<file path="src/rtl/muldiv_unit.sv">
// muldiv_unit: iterative MIPS-style multiply/divide unit holding the HI/LO registers
// Ports: clk, reset (sync, active-high); start_i/op_i/a_i/b_i issue an operation
// (000 MULTU, 001 MULT, 010 DIVU, 011 DIV, 100 MTHI, 101 MTLO, 11x no-op);
// busy_o stalls issue and HI/LO reads, done_o/divzero_o pulse on completion, hi_o/lo_o are HI/LO.
// Define MULDIV_SIGNED_EN to make MULT/DIV signed; otherwise they run as MULTU/DIVU.
module muldiv_unit #(
    parameter int WIDTH = 32
) (
    input  logic             clk,
    input  logic             reset,
    input  logic             start_i,
    input  logic [2:0]       op_i,
    input  logic [WIDTH-1:0] a_i,
    input  logic [WIDTH-1:0] b_i,
    output logic             busy_o,
    output logic             done_o,
    output logic             divzero_o,
    output logic [WIDTH-1:0] hi_o,
    output logic [WIDTH-1:0] lo_o
);
    localparam int CW = $clog2(WIDTH);
    localparam logic [1:0] S_IDLE = 2'd0, S_RUN = 2'd1, S_FIX = 2'd2;

    logic [1:0]         state_q, state_d;
    logic [WIDTH-1:0]   hi_q, hi_d, lo_q, lo_d, mb_q, mb_d, rem_q, rem_d;
    logic [2*WIDTH-1:0] prod_q, prod_d;
    logic [CW-1:0]      cnt_q, cnt_d;
    logic               neg_q, neg_d, aneg_q, aneg_d, div_q, div_d, dz_q, dz_d;
    logic               busy_q, busy_d, done_q, done_d, divzero_q, divzero_d;

    logic               sgn, a_neg, b_neg, b_zero;
    logic [WIDTH-1:0]   a_mag, b_mag, sub, quo, rmd;
    logic [WIDTH:0]     mul_sum, shifted;
    logic [2*WIDTH-1:0] prod_fix;
    logic               ge;

`ifdef MULDIV_SIGNED_EN
    assign sgn      = op_i[0];
    assign a_mag    = a_neg ? -a_i : a_i;
    assign b_mag    = b_neg ? -b_i : b_i;
    assign prod_fix = neg_q ? -prod_q : prod_q;
    assign quo      = neg_q ? -prod_q[WIDTH-1:0] : prod_q[WIDTH-1:0];
    assign rmd      = aneg_q ? -rem_q : rem_q;
`else
    assign sgn      = 1'b0;
    assign a_mag    = a_i;
    assign b_mag    = b_i;
    assign prod_fix = prod_q;
    assign quo      = prod_q[WIDTH-1:0];
    assign rmd      = rem_q;
`endif
    assign a_neg  = sgn & a_i[WIDTH-1];
    assign b_neg  = sgn & b_i[WIDTH-1];
    assign b_zero = b_i == '0;

    // Multiply: low half starts as the multiplier and is consumed LSB-first while
    // the partial product grows into the high half.
    assign mul_sum = {1'b0, prod_q[2*WIDTH-1:WIDTH]} + {1'b0, prod_q[0] ? mb_q : '0};
    // Divide: low half starts as the dividend, shifted MSB-first into the partial
    // remainder; quotient bits are shifted in at the bottom. The difference is only
    // kept when it is non-negative, so it always fits WIDTH bits.
    assign shifted = {rem_q, prod_q[WIDTH-1]};
    assign ge      = shifted >= {1'b0, mb_q};
    assign sub     = shifted[WIDTH-1:0] - mb_q;

    always_comb begin
        state_d   = state_q;
        hi_d      = hi_q;
        lo_d      = lo_q;
        mb_d      = mb_q;
        rem_d     = rem_q;
        prod_d    = prod_q;
        cnt_d     = cnt_q;
        neg_d     = neg_q;
        aneg_d    = aneg_q;
        div_d     = div_q;
        dz_d      = dz_q;
        busy_d    = busy_q;
        done_d    = 1'b0;
        divzero_d = 1'b0;
        case (state_q)
            S_IDLE: if (start_i) begin
                if (op_i[2]) begin
                    hi_d = op_i[1:0] == 2'b00 ? a_i : hi_q;
                    lo_d = op_i[1:0] == 2'b01 ? a_i : lo_q;
                end else begin
                    busy_d  = 1'b1;
                    div_d   = op_i[1];
                    dz_d    = op_i[1] & b_zero;
                    neg_d   = a_neg ^ b_neg;
                    aneg_d  = a_neg;
                    mb_d    = b_mag;
                    rem_d   = '0;
                    cnt_d   = CW'(WIDTH - 1);
                    // A zero divisor keeps the raw dividend so FIX can return it in HI.
                    prod_d  = {{WIDTH{1'b0}}, (op_i[1] & b_zero) ? a_i : a_mag};
                    state_d = (op_i[1] & b_zero) ? S_FIX : S_RUN;
                end
            end
            S_RUN: begin
                cnt_d   = cnt_q - 1'b1;
                state_d = cnt_q == '0 ? S_FIX : S_RUN;
                if (div_q) begin
                    rem_d              = ge ? sub : shifted[WIDTH-1:0];
                    prod_d[WIDTH-1:0]  = {prod_q[WIDTH-2:0], ge};
                end else begin
                    prod_d = {mul_sum, prod_q[WIDTH-1:1]};
                end
            end
            default: begin
                state_d   = S_IDLE;
                busy_d    = 1'b0;
                done_d    = 1'b1;
                divzero_d = dz_q;
                if (dz_q) begin
                    hi_d = prod_q[WIDTH-1:0];
                    lo_d = '1;
                end else if (div_q) begin
                    hi_d = rmd;
                    lo_d = quo;
                end else begin
                    {hi_d, lo_d} = prod_fix;
                end
            end
        endcase
    end

    always_ff @(posedge clk) begin
        if (reset) begin
            state_q   <= S_IDLE;
            hi_q      <= '0;
            lo_q      <= '0;
            mb_q      <= '0;
            rem_q     <= '0;
            prod_q    <= '0;
            cnt_q     <= '0;
            neg_q     <= 1'b0;
            aneg_q    <= 1'b0;
            div_q     <= 1'b0;
            dz_q      <= 1'b0;
            busy_q    <= 1'b0;
            done_q    <= 1'b0;
            divzero_q <= 1'b0;
        end else begin
            state_q   <= state_d;
            hi_q      <= hi_d;
            lo_q      <= lo_d;
            mb_q      <= mb_d;
            rem_q     <= rem_d;
            prod_q    <= prod_d;
            cnt_q     <= cnt_d;
            neg_q     <= neg_d;
            aneg_q    <= aneg_d;
            div_q     <= div_d;
            dz_q      <= dz_d;
            busy_q    <= busy_d;
            done_q    <= done_d;
            divzero_q <= divzero_d;
        end
    end

    assign busy_o    = busy_q;
    assign done_o    = done_q;
    assign divzero_o = divzero_q;
    assign hi_o      = hi_q;
    assign lo_o      = lo_q;
endmodule
</file>
<file path="config.mk">
export PLATFORM = asap7
export DESIGN_NAME = muldiv_unit
export DESIGN_NICKNAME = d
export VERILOG_FILES = /design/src/rtl/muldiv_unit.sv
export SDC_FILE = /design/constraint.sdc
export NUM_CORES = 1
export LEC_CHECK = 0
export BUFFER_PORTS_ARGS = -buffer_cell BUFx2_ASAP7_75t_R
export CORE_AREA = 0.8 0.8 26.8 16.7
export CORNER = BC
export CTS_CLUSTER_SIZE = 20
export DETAILED_ROUTE_END_ITERATION = 7
export DIE_AREA = 0 0 27.6 17.5
export PLACE_DENSITY = 0.78
export SKIP_LAST_GASP = 1
export SYNTH_ARGS = -nofsm -noshare
export SYNTH_HDL_FRONTEND = slang
export SYNTH_SLANG_ARGS = --single-unit
</file>
<file path="constraint.sdc">
# times in ps, capacitances in fF
create_clock -name clk -period 490 [get_ports clk]
set_input_delay 122.5 -clock clk [delete_from_list [all_inputs] [get_ports clk]]
set_output_delay 122.5 -clock clk [all_outputs]
set_load 5 [all_outputs]
</file>
==> metrics, run 1 <==
outcome finished clean; Die Height 17.5 µm; Req. time, crit path 537 ps; Pre-antenna DRT Iters 5; Pleak 174 nW; dpl hpwl 4690 µm; nets 2097; Final Skew 6.66 ps; Post-Route WL 6190 µm; vias in the first global route 16500; Setup CP Type reg2reg; combinational family with the most area after synthesis compound AO/OA/AOI/OAI gates; Simple-Gate Fraction of Synth Area 0.224; M3 WL 2600 µm; Int Pwr 1.17 mW; Starting Density 0.593; ant diodes 0; worst skew pair latency 65 ps; Pwr per Cell Area 6880 mW/mm²; Synth Area per Inst 0.119 µm²; Post-Syn Nets 2099; postcts setup bufs 0; setup TNS 0 ps; register area share after synthesis 0.246; cell taking the most area after synthesis DFFHQNx1; layout cell share with drive strength beyond 1 0.434; pre-CTS setup slack 128 ps; CTS H-tree lvls 1; CTS Root Cell BUFx8; Post-DRT Antenna Nets 0; Worst VDD drop 3.77 mV; Slew HR 0.305; crit-path max FO 50; Worst setup SP type flop; number of cells produced by synthesis 2027; Fin Hold WS 42.5 ps; Die ar. 483 µm²; number of port buffers 136; Avg WL per Cell 2.84 µm; Sw Share 0.316; Final WS setup 90.8 ps; area delta synth->final 2.93%; clk sinks 204; setup violators final 0; DR vias 19500; Tcrit/Tclk final 0.815; Hold Buf Count CTS 0; Max Cap Viol 0; M2 WL 2370 µm; Die W 27.6 µm; Max clock buf depth 3; Yosys reg bits 204; FP Rows 58; compound-cell area share of the yosys netlist 0.323; Gate power share 0.276; share of the synthesized area in the top cell type 0.246; ranking of synthesized cells by area DFFHQNx1 (25%), OA211x2 (8.7%), XNOR2x2 (6.4%); Reg clk slew, reported paths 16 ps; initial DRC count 642; crit path capture type flop; dpl cell area 243 µm²; first-pass GRT wire length 9170 µm; WP data arrival 446 ps; # IOs 137; vias per cell 8.94; f_max 2.51 GHz; Sequential Power Share 0.423; gpl congestion 0.626; Final Hold Violating Endpoints 0; Adder-Cell Fraction of Synth Area 0.0185; Switching Power 0.541 mW; Clock Power Share 0.301; Cell variety after synth 51; Overall Power 1.71 mW; Worst Hold Class reg2reg; largest net degree at the start of global routing 94; GR Overflow Total 0; DRC viols 0; yosys warns 1; TritonCTS clock tree done; XOR/XNOR Fraction of Synth Area 0.0893; RSZ-0062 raised after global routing false; Total Routing Usage GR 0.149; core area 407 µm²; final slew viol count 0; Num CTS Buffers 14; post-route cell area 248 µm²; worst slew pin tran 222 ps; PostCTS Resize Cnt 0; wire length on M4 1070 µm; crit path time final 399 ps; Netlist Area Pre-Place 241 µm²
[synthesized netlist by cell type, drive strengths merged]
cell,count
OR4,11
AO222,29
NOR3,2
AND5,1
XNOR2,99
AO32,61
OR5,6
AO22,12
AND2,127
NOR2,120
BUF,172
AO21,131
OR3,49
AOI22,6
OA21,98
NAND2,159
MAJ,31
OAI21,33
AO211,5
OA221,1
OA31,10
OR2,70
OA211,179
AND3,40
OA33,1
OA222,4
NAND3,4
FA,2
AND4,14
AOI211,7
XOR2,35
AOI21,21
AO221,11
OA22,2
INV,226
DFFHQN,204
AOI221,3
AO31,4
OAI22,37
[through the flow]
step / utilization / std cells
3_5_place_dp: 0.598 / 2155
2_1_floorplan: - / 2027
5_1_grt: 0.611 / 2176
4_1_cts: 0.611 / 2176
6_report: 0.611 / 2176
3_3_place_gp: 0.598 / 2155
[worst paths after layout]
| kind | from | slack, ps | depth (start not counted) | endpoint |
|---|---|---|---|---|
| worst max-delay path | prod_fix[0]$_SDFFE_PP0P_ | 91 | 11 | prod_fix[62]$_SDFFE_PP0P_ |
| worst min-delay path | rem_q[30]$_SDFFE_PP0P_ | 42 | 1 | rem_q[30]$_SDFFE_PP0P_ |
| worst max register to register | prod_fix[0]$_SDFFE_PP0P_ | 91 | 11 | prod_fix[62]$_SDFFE_PP0P_ |
| worst min register to register | rem_q[30]$_SDFFE_PP0P_ | 42 | 1 | rem_q[30]$_SDFFE_PP0P_ |
[state kept, by name (all words and copies together) (netlist names)]
| register | flops |
|---|---|
| cnt_q | 5 |
| busy_o | 1 |
| divzero_o | 1 |
| div_q | 1 |
| state_q | 2 |
| dz_q | 1 |
| mb_q | 32 |
| done_o | 1 |
| rem_q | 32 |
| lo_o | 32 |
| prod_fix | 64 |
| hi_o | 32 |
[layer usage]
layer | GRT usage | vias up | part of all wire
M3 | 0.263 | 1840 | 0.42
M1 | - | 7040 | -
M6 | 0 | 0 | 0.0018
M4 | 0.0501 | 174 | 0.17
M7 | 0 | - | 0
M2 | 0.398 | 10400 | 0.38
M5 | 0.0175 | 6 | 0.023
[power by group through the flow]
stage	logic (mW)	clock network, mW	registers, mW
after global placement	0.461	0	0.741
final	0.471	0.515	0.723
after CTS	0.465	0.514	0.723
after floorplan	0.436	0	0.712
after global routing	0.486	0.531	0.724
after detailed placement	0.464	0	0.742
[cells in the final DEF, fill, tap and decap left out, drive strengths merged, types with 11 or more instances in the layout]
cell,n
INV,227
DFFHQN,204
OA211,179
BUF,174
NAND2,159
AO21,131
AND2,127
NOR2,120
XNOR2,99
OA21,98
OR2,70
AO32,61
OR3,49
AND3,40
OAI22,37
XOR2,35
OAI21,33
MAJ,31
AO222,29
AOI21,21
AND4,14
AO22,12
AO221,11
OR4,11
[layout make-up]
class | count | area, µm²
clock buffers | 20 | 4.87
inverters | 226 | 9.91
well taps | 146 | 4.26
clock inverters | 1 | 0.146
flip-flops and latches | 204 | 59.5
multi-input cells | 1425 | 158
repair buffers | 154 | 11.7
fillers | 2192 | 158
[kinds of logic (layout without fill, tap and decap cells)]
logic type	count (synthesis)	after routing
AOI/OAI and AO/OA	655	655
adders and majority gates	33	33
xor gates and xnor gates	134	134
and+or+nand+nor	603	603
buffers and inverters	398	401
DFF	204	204
[worst max-delay path, cell delays in order (launching register included)]
cell and delay, ps:
DFFHQNx2 49, BUFx3 37, INVx1 53, BUFx3 34, OA21x2 26, AO32x1 26, AO21x1 17, AO32x1 19
AO31x2 19, AO21x1 13, XNOR2x2 26, OAI22x1 10
(Power assumes the default switching activity.)
==> run 2: changes to the inputs <==
clock period = 390 ps   (was 490 ps; I/O delays follow)
==> run 2 against run 1 <==
Compared with the run above: design area grew 0.76%; worst setup slack got worse by 71 ps; wire length up 2.9%; critical path depth decreased by 1; non-clock buffer count grew 20; sequential share of layout area shrank 0.18 points; combinational power increased by 30%; clock power up 23%; global-route usage grew 0.48 points; total power grew 25%; highest routed layer is now M7.
==> metrics, run 2 (same netlist as run 1, synthesis figures left out) <==
Pre-antenna DRT Iters 4 (-1); GR Overflow Total 0 (unchanged); Tcrit/Tclk final 0.948 (+0.134); Fin Hold WS 42.5 ps (+0.0819 ps); worst skew pair latency 67 ps (+2 ps); crit-path max FO 50 (unchanged); layout cell share with drive strength beyond 1 0.439 (+0.00525); Total Routing Usage GR 0.154 (+0.00476); nets 2117 (+0.95%); clk sinks 204 (unchanged); Max clock buf depth 3 (unchanged); CTS Root Cell BUFx8; Worst setup SP type flop; dpl cell area 245 µm² (+0.79%); Clock Power Share 0.296 (-0.005); largest net degree at the start of global routing 60 (-36%); outcome finished clean; initial DRC count 565 (-12%); Die Height 17.5 µm (unchanged); final slew viol count 0 (unchanged); setup TNS 0 ps (unchanged); TritonCTS clock tree done; fin util 0.615 (+0.00466); Sw Share 0.320 (+0.00318); Overall Power 2.14 mW (+25%); Max Cap Viol 0 (unchanged); dpl hpwl 4820 µm (+2.8%); Final Skew 8.44 ps (+1.79 ps); DRC viols 0 (unchanged); Inst Count DP 2175 (+0.93%); postcts setup bufs 0 (unchanged); Num CTS Buffers 14 (unchanged); f_max 2.70 GHz (+7.9%); Sequential Power Share 0.418 (-0.005); Worst Hold Class reg2reg; Pwr per Cell Area 8570 mW/mm² (+25%); pre-CTS setup slack 52.6 ps (-75.6 ps); Gate power share 0.286 (+0.010); FP Rows 58 (unchanged); Die ar. 483 µm² (unchanged); Post-Route WL 6370 µm (+2.9%); first-pass GRT wire length 9440 µm (+3.0%); Worst R2R Path Depth 10 (-1); PostCTS Resize Cnt 0 (unchanged); area delta synth->final 3.72%; Hold Path Cell Cnt 1 (unchanged); Die W 27.6 µm (unchanged); number of port buffers 136 (unchanged); commonest cells after routing, fill and taps aside INVx1 (224), DFFHQNx1 (202), OA211x2 (179); worst slew pin tran 178 ps (-44.8 ps); core area 407 µm² (unchanged); Post-DRT Antenna Nets 0 (unchanged); gpl congestion 0.647 (+3.3%); vias per cell 9.00 (+0.68%); crit path time final 370 ps (-29.3 ps); vias in the first global route 16900 (+2.5%); RSZ-0062 raised after global routing false; Worst VDD drop 4.54 mV (+21%); Int Pwr 1.46 mW (+25%); Final Hold Violating Endpoints 0 (unchanged); Reg clk slew, reported paths 19 ps (+3 ps); Starting Density 0.593 (unchanged); DR vias 19800 (+1.6%); # IOs 137 (unchanged); commonest non-fill, non-tap cell in the layout INVx1; Slew HR 0.445 (+0.140); setup violators final 0 (unchanged); CTS H-tree lvls 1 (unchanged); Req. time, crit path 439 ps (-98 ps); crit path capture type flop; ant diodes 0 (unchanged); Setup CP Type reg2reg; Final Non-Filler Cells 2195 (+0.87%); Final WS setup 20.1 ps (-70.7 ps); Switching Power 0.685 mW (+27%); Avg WL per Cell 2.90 µm (+2.0%); WP data arrival 419 ps (-27 ps); Pleak 177 nW (+1.4%); post-route cell area 250 µm² (+0.76%); Hold Buf Count CTS 0 (unchanged); max FFs per register 64 (unchanged)
==> run 2: cell count changes in the layout (fill, tap and decap cells not counted) <==
cell	delta
BUFx4f	-3
CKINVDCx8	+1
BUFx2	+1
INVx3	+1
BUFx6f	+3
BUFx3	+17
INVx8	-1
==> run 2: worst paths after layout <==
kind                                               start                        end  slack (ps)
worst max-delay path            prod_fix[0]$_SDFFE_PP0P_  prod_fix[57]$_SDFFE_PP0P_          20
worst min-delay path              rem_q[30]$_SDFFE_PP0P_     rem_q[30]$_SDFFE_PP0P_          43
worst max register to register  prod_fix[0]$_SDFFE_PP0P_  prod_fix[57]$_SDFFE_PP0P_          20
worst min register to register    rem_q[30]$_SDFFE_PP0P_     rem_q[30]$_SDFFE_PP0P_          43
==> run 2: routing by layer <==
metal,vias up,wire [µm],track usage
M1,7078,-,-
M2,10500,2380,0.401
M3,1961,2690,0.272
M4,205,1160,0.0625
M5,4,133,0.0159
M6,2,2,0
M7,-,1,0
==> run 2: cell type report <==
cell class	count	area (µm²)
multi-input cells	1425	158
fillers	2148	156
flip-flops and latches	204	59.5
repair buffers	174	13.6
inverters	226	9.91
clock buffers	18	4.59
well taps	146	4.26
clock inverters	2	0.394
==> run 2: worst max-delay path: stages (launching register included) <==
cell and delay (ps):
DFFHQNx2 50, BUFx6f 22, NOR2x1 29, XNOR2x2 32
AO32x1 33, AND4x1 23, OA211x2 36, OA31x2 22
OR3x1 23, XNOR2x2 20, OAI22x1 10
==> run 2: power groups by stage <==
| stage | sequential [mW] | clock [mW] | combinational, mW |
|---|---|---|---|
| floorplan | 0.895 | 0 | 0.551 |
| global route | 0.898 | 0.657 | 0.631 |
| global placement | 0.920 | 0 | 0.598 |
| detailed placement | 0.921 | 0 | 0.602 |
| finish | 0.896 | 0.635 | 0.613 |
| CTS | 0.897 | 0.636 | 0.604 |
==> run 3: changes to the inputs <==
ABC_AREA = 1   (was not set)
CORE_AREA = 0.8 0.8 27.6 17.2   (was 0.8 0.8 26.8 16.7)
DIE_AREA = 0 0 28.4 18   (was 0 0 27.6 17.5)
PLACE_DENSITY = 0.77   (was 0.78)
==> run 3 against run 2 <==
Compared with the run above: die area increased by 5.8%; sequential cell count is the same; fmax grew 3.8%; total power up 2.4%; wire length is 9.9% higher; clock power fell by 0.8%; combinational power increased by 10%; critical endpoint is now rem_q[16]$_SDFFE_PP0P_; largest power group unchanged; highest routed layer is now M6.
==> metrics, run 3 <==
crit-path max FO 32 (-36%); f_max 2.81 GHz (+3.8%); register area share after synthesis 0.232 (-0.0143); TritonCTS clock tree done; Die ar. 511 µm² (+5.8%); Hold Buf Count CTS 0 (unchanged); GR Overflow Total 0 (unchanged); Pre-antenna DRT Iters 6 (+2); Post-DRT Antenna Nets 0 (unchanged); Final Skew 7.43 ps (-1.01 ps); Avg WL per Cell 2.74 µm (-5.6%); CTS Root Cell BUFx8; CP top delay family simple AND/OR/NAND/NOR gates; setup TNS 0 ps (unchanged); gpl congestion 0.656 (+1.4%); area delta synth->final 4.65%; final slew viol count 0 (unchanged); Clock Power Share 0.287 (-0.009); # IOs 137 (unchanged); crit path capture type flop; number of port buffers 136 (unchanged); share of the synthesized area in the top cell type 0.232 (-0.0143); Worst setup SP type flop; Die Height 18 µm (+2.9%); ys async rst share 0 (unchanged); layout cell share with drive strength beyond 1 0.248 (-0.191); worst skew pair latency 66 ps (about the same); leading cell types by count after synthesis INVx1 (391), NAND2x1 (309), AO21x1 (205); Overall Power 2.20 mW (+2.4%); crit path time final 356 ps (-13.6 ps); Starting Density 0.590 (-0.00295); yosys warns 1 (unchanged); setup violators final 0 (unchanged); nets 2474 (+17%); first-pass GRT wire length 10300 µm (+9.2%); ranking of synthesized cells by area DFFHQNx1 (23%), NAND2x1 (11%), AOI21x1 (9.2%); Post-Route WL 7000 µm (+9.9%); Most used DFF post-synth DFFHQNx1; M2 Use GR 0.414 (+0.0136); Setup CP Type reg2reg; commonest non-fill, non-tap cell in the layout INVx1; largest net degree at the start of global routing 66 (+10%); vias per cell 8.32 (-7.6%); DR vias 21300 (+7.6%); Num CTS Buffers 14 (unchanged); Netlist Area Pre-Place 256 µm² (+6.1%); pre-CTS setup slack 62.3 ps (+9.73 ps); FP Rows 60 (+3.4%); CTS H-tree lvls 1 (unchanged); number of cells produced by synthesis 2351 (+16%); ant diodes 0 (unchanged); vias in the first global route 18300 (+8.3%); Pleak 175 nW (-0.90%); Worst Hold Class reg2reg; Tcrit/Tclk final 0.914 (-0.0348); Worst VDD drop 4.93 mV (+8.6%); max FFs per register 64 (unchanged); Post-Syn Nets 2423 (+15%); RSZ-0062 raised after global routing false; Slew HR 0.415 (-0.0301); Cell variety after synth 34 (-33%); WP data arrival 403 ps (-17 ps); Slowest-stage cell, CP DFFHQNx1; M4 GRT Util 0.0812 (+0.0188); worst slew pin tran 187 ps (+9.63 ps); PostCTS Resize Cnt 0 (unchanged); Pwr per Cell Area 8190 mW/mm² (-4.3%); fin util 0.618 (+0.00246); initial DRC count 388 (-31%); Gate power share 0.307 (+0.021); Total Routing Usage GR 0.161 (+0.00788); Sw Share 0.343 (+0.0235); DRC viols 0 (unchanged); Max clock buf depth 3 (unchanged); GR peak layer M2; Die W 28.4 µm (+2.9%); Reg clk slew, reported paths 13 ps (-6 ps); CP peak stage delay 58 ps (+8 ps); dpl hpwl 5510 µm (+14%); commonest cells after routing, fill and taps aside INVx1 (389), NAND2x1 (309), AO21x1 (204), DFFHQNx1 (204), AOI21x1 (202); Final Hold Violating Endpoints 0 (unchanged); Yosys reg bits 204 (unchanged); Sequential Power Share 0.406 (-0.012); outcome finished clean; Int Pwr 1.44 mW (-1.1%); cell chain of the critical path XNOR2x2, NAND2x1, NOR2x1, INVx1, NOR2x1, AND2x2, NAND2x1, NAND2x1, AOI21x1, BUFx6f, AND2x2, OAI21x1, AOI21x1; CP bufs+invs 2 (+1); Fin Hold WS 40.7 ps (-1.88 ps); Req. time, crit path 437 ps (-3 ps); cell taking the most area after synthesis DFFHQNx1; CP dominant cell by count NAND2x1; Final WS setup 33.7 ps (+13.6 ps); clk sinks 204 (unchanged); most common cell in the netlist INVx1; GR Util M3 0.279 (+0.00625); Synth Area per Inst 0.109 µm² (-8.5%); postcts setup bufs 0 (unchanged); core area 434 µm² (+6.7%); Max Cap Viol 0 (unchanged); Switching Power 0.754 mW (+10%)
==> run 3: per-layer routing <==
| metal | up-vias | wire [µm] |
|---|---|---|
| M7 | - | 0 |
| M6 | 0 | 3 |
| M5 | 6 | 180 |
| M4 | 218 | 1320 |
| M3 | 1968 | 2880 |
| M2 | 11300 | 2610 |
| M1 | 7750 | - |
==> run 3: final timing paths <==
check | slack [ps] | to | depth (start not counted) | startpoint
worst min-delay path | 41 | hi_o[10]$_SDFFE_PP0P_ | 1 | hi_o[10]$_SDFFE_PP0P_
worst min register to register | 41 | hi_o[10]$_SDFFE_PP0P_ | 1 | hi_o[10]$_SDFFE_PP0P_
worst max-delay path | 34 | rem_q[16]$_SDFFE_PP0P_ | 13 | mb_q[10]$_SDFFE_PP0P_
worst max register to register | 34 | rem_q[16]$_SDFFE_PP0P_ | 13 | mb_q[10]$_SDFFE_PP0P_
==> run 3: cell type report <==
class	count	area, µm²
clock buffers	16	4.49
clock inverters	2	0.219
fillers	2342	166
inverters	394	17.3
multi-input cells	1623	170
flip-flops and latches	204	59.5
well taps	151	4.40
repair buffers	165	12.6
==> run 3: metrics by stage <==
| step | instance area [µm²] | std cells |
|---|---|---|
| after floorplan | 256 | 2351 |
| after global placement | 263 | 2537 |
| after detailed placement | 263 | 2537 |
| after CTS | 268 | 2555 |
| after global routing | 268 | 2555 |
| final | 268 | 2555 |
==> run 3: logic make-up after synthesis <==
group | share of synthesized area
compound gates | 0.380
simple gates | 0.230
buf+inv | 0.106
flops | 0.232
xor+xnor | 0.0496
fa+ha+maj | 0.00262
==> run 3: power by group through the flow <==
stage / Combinational [mW] / Clock (mW) / Sequential, mW
3_5_place_dp: 0.662 / 0 / 0.916
6_report: 0.674 / 0.630 / 0.892
2_1_floorplan: 0.580 / 0 / 0.900
5_1_grt: 0.695 / 0.652 / 0.893
4_1_cts: 0.665 / 0.629 / 0.892
3_3_place_gp: 0.658 / 0 / 0.915
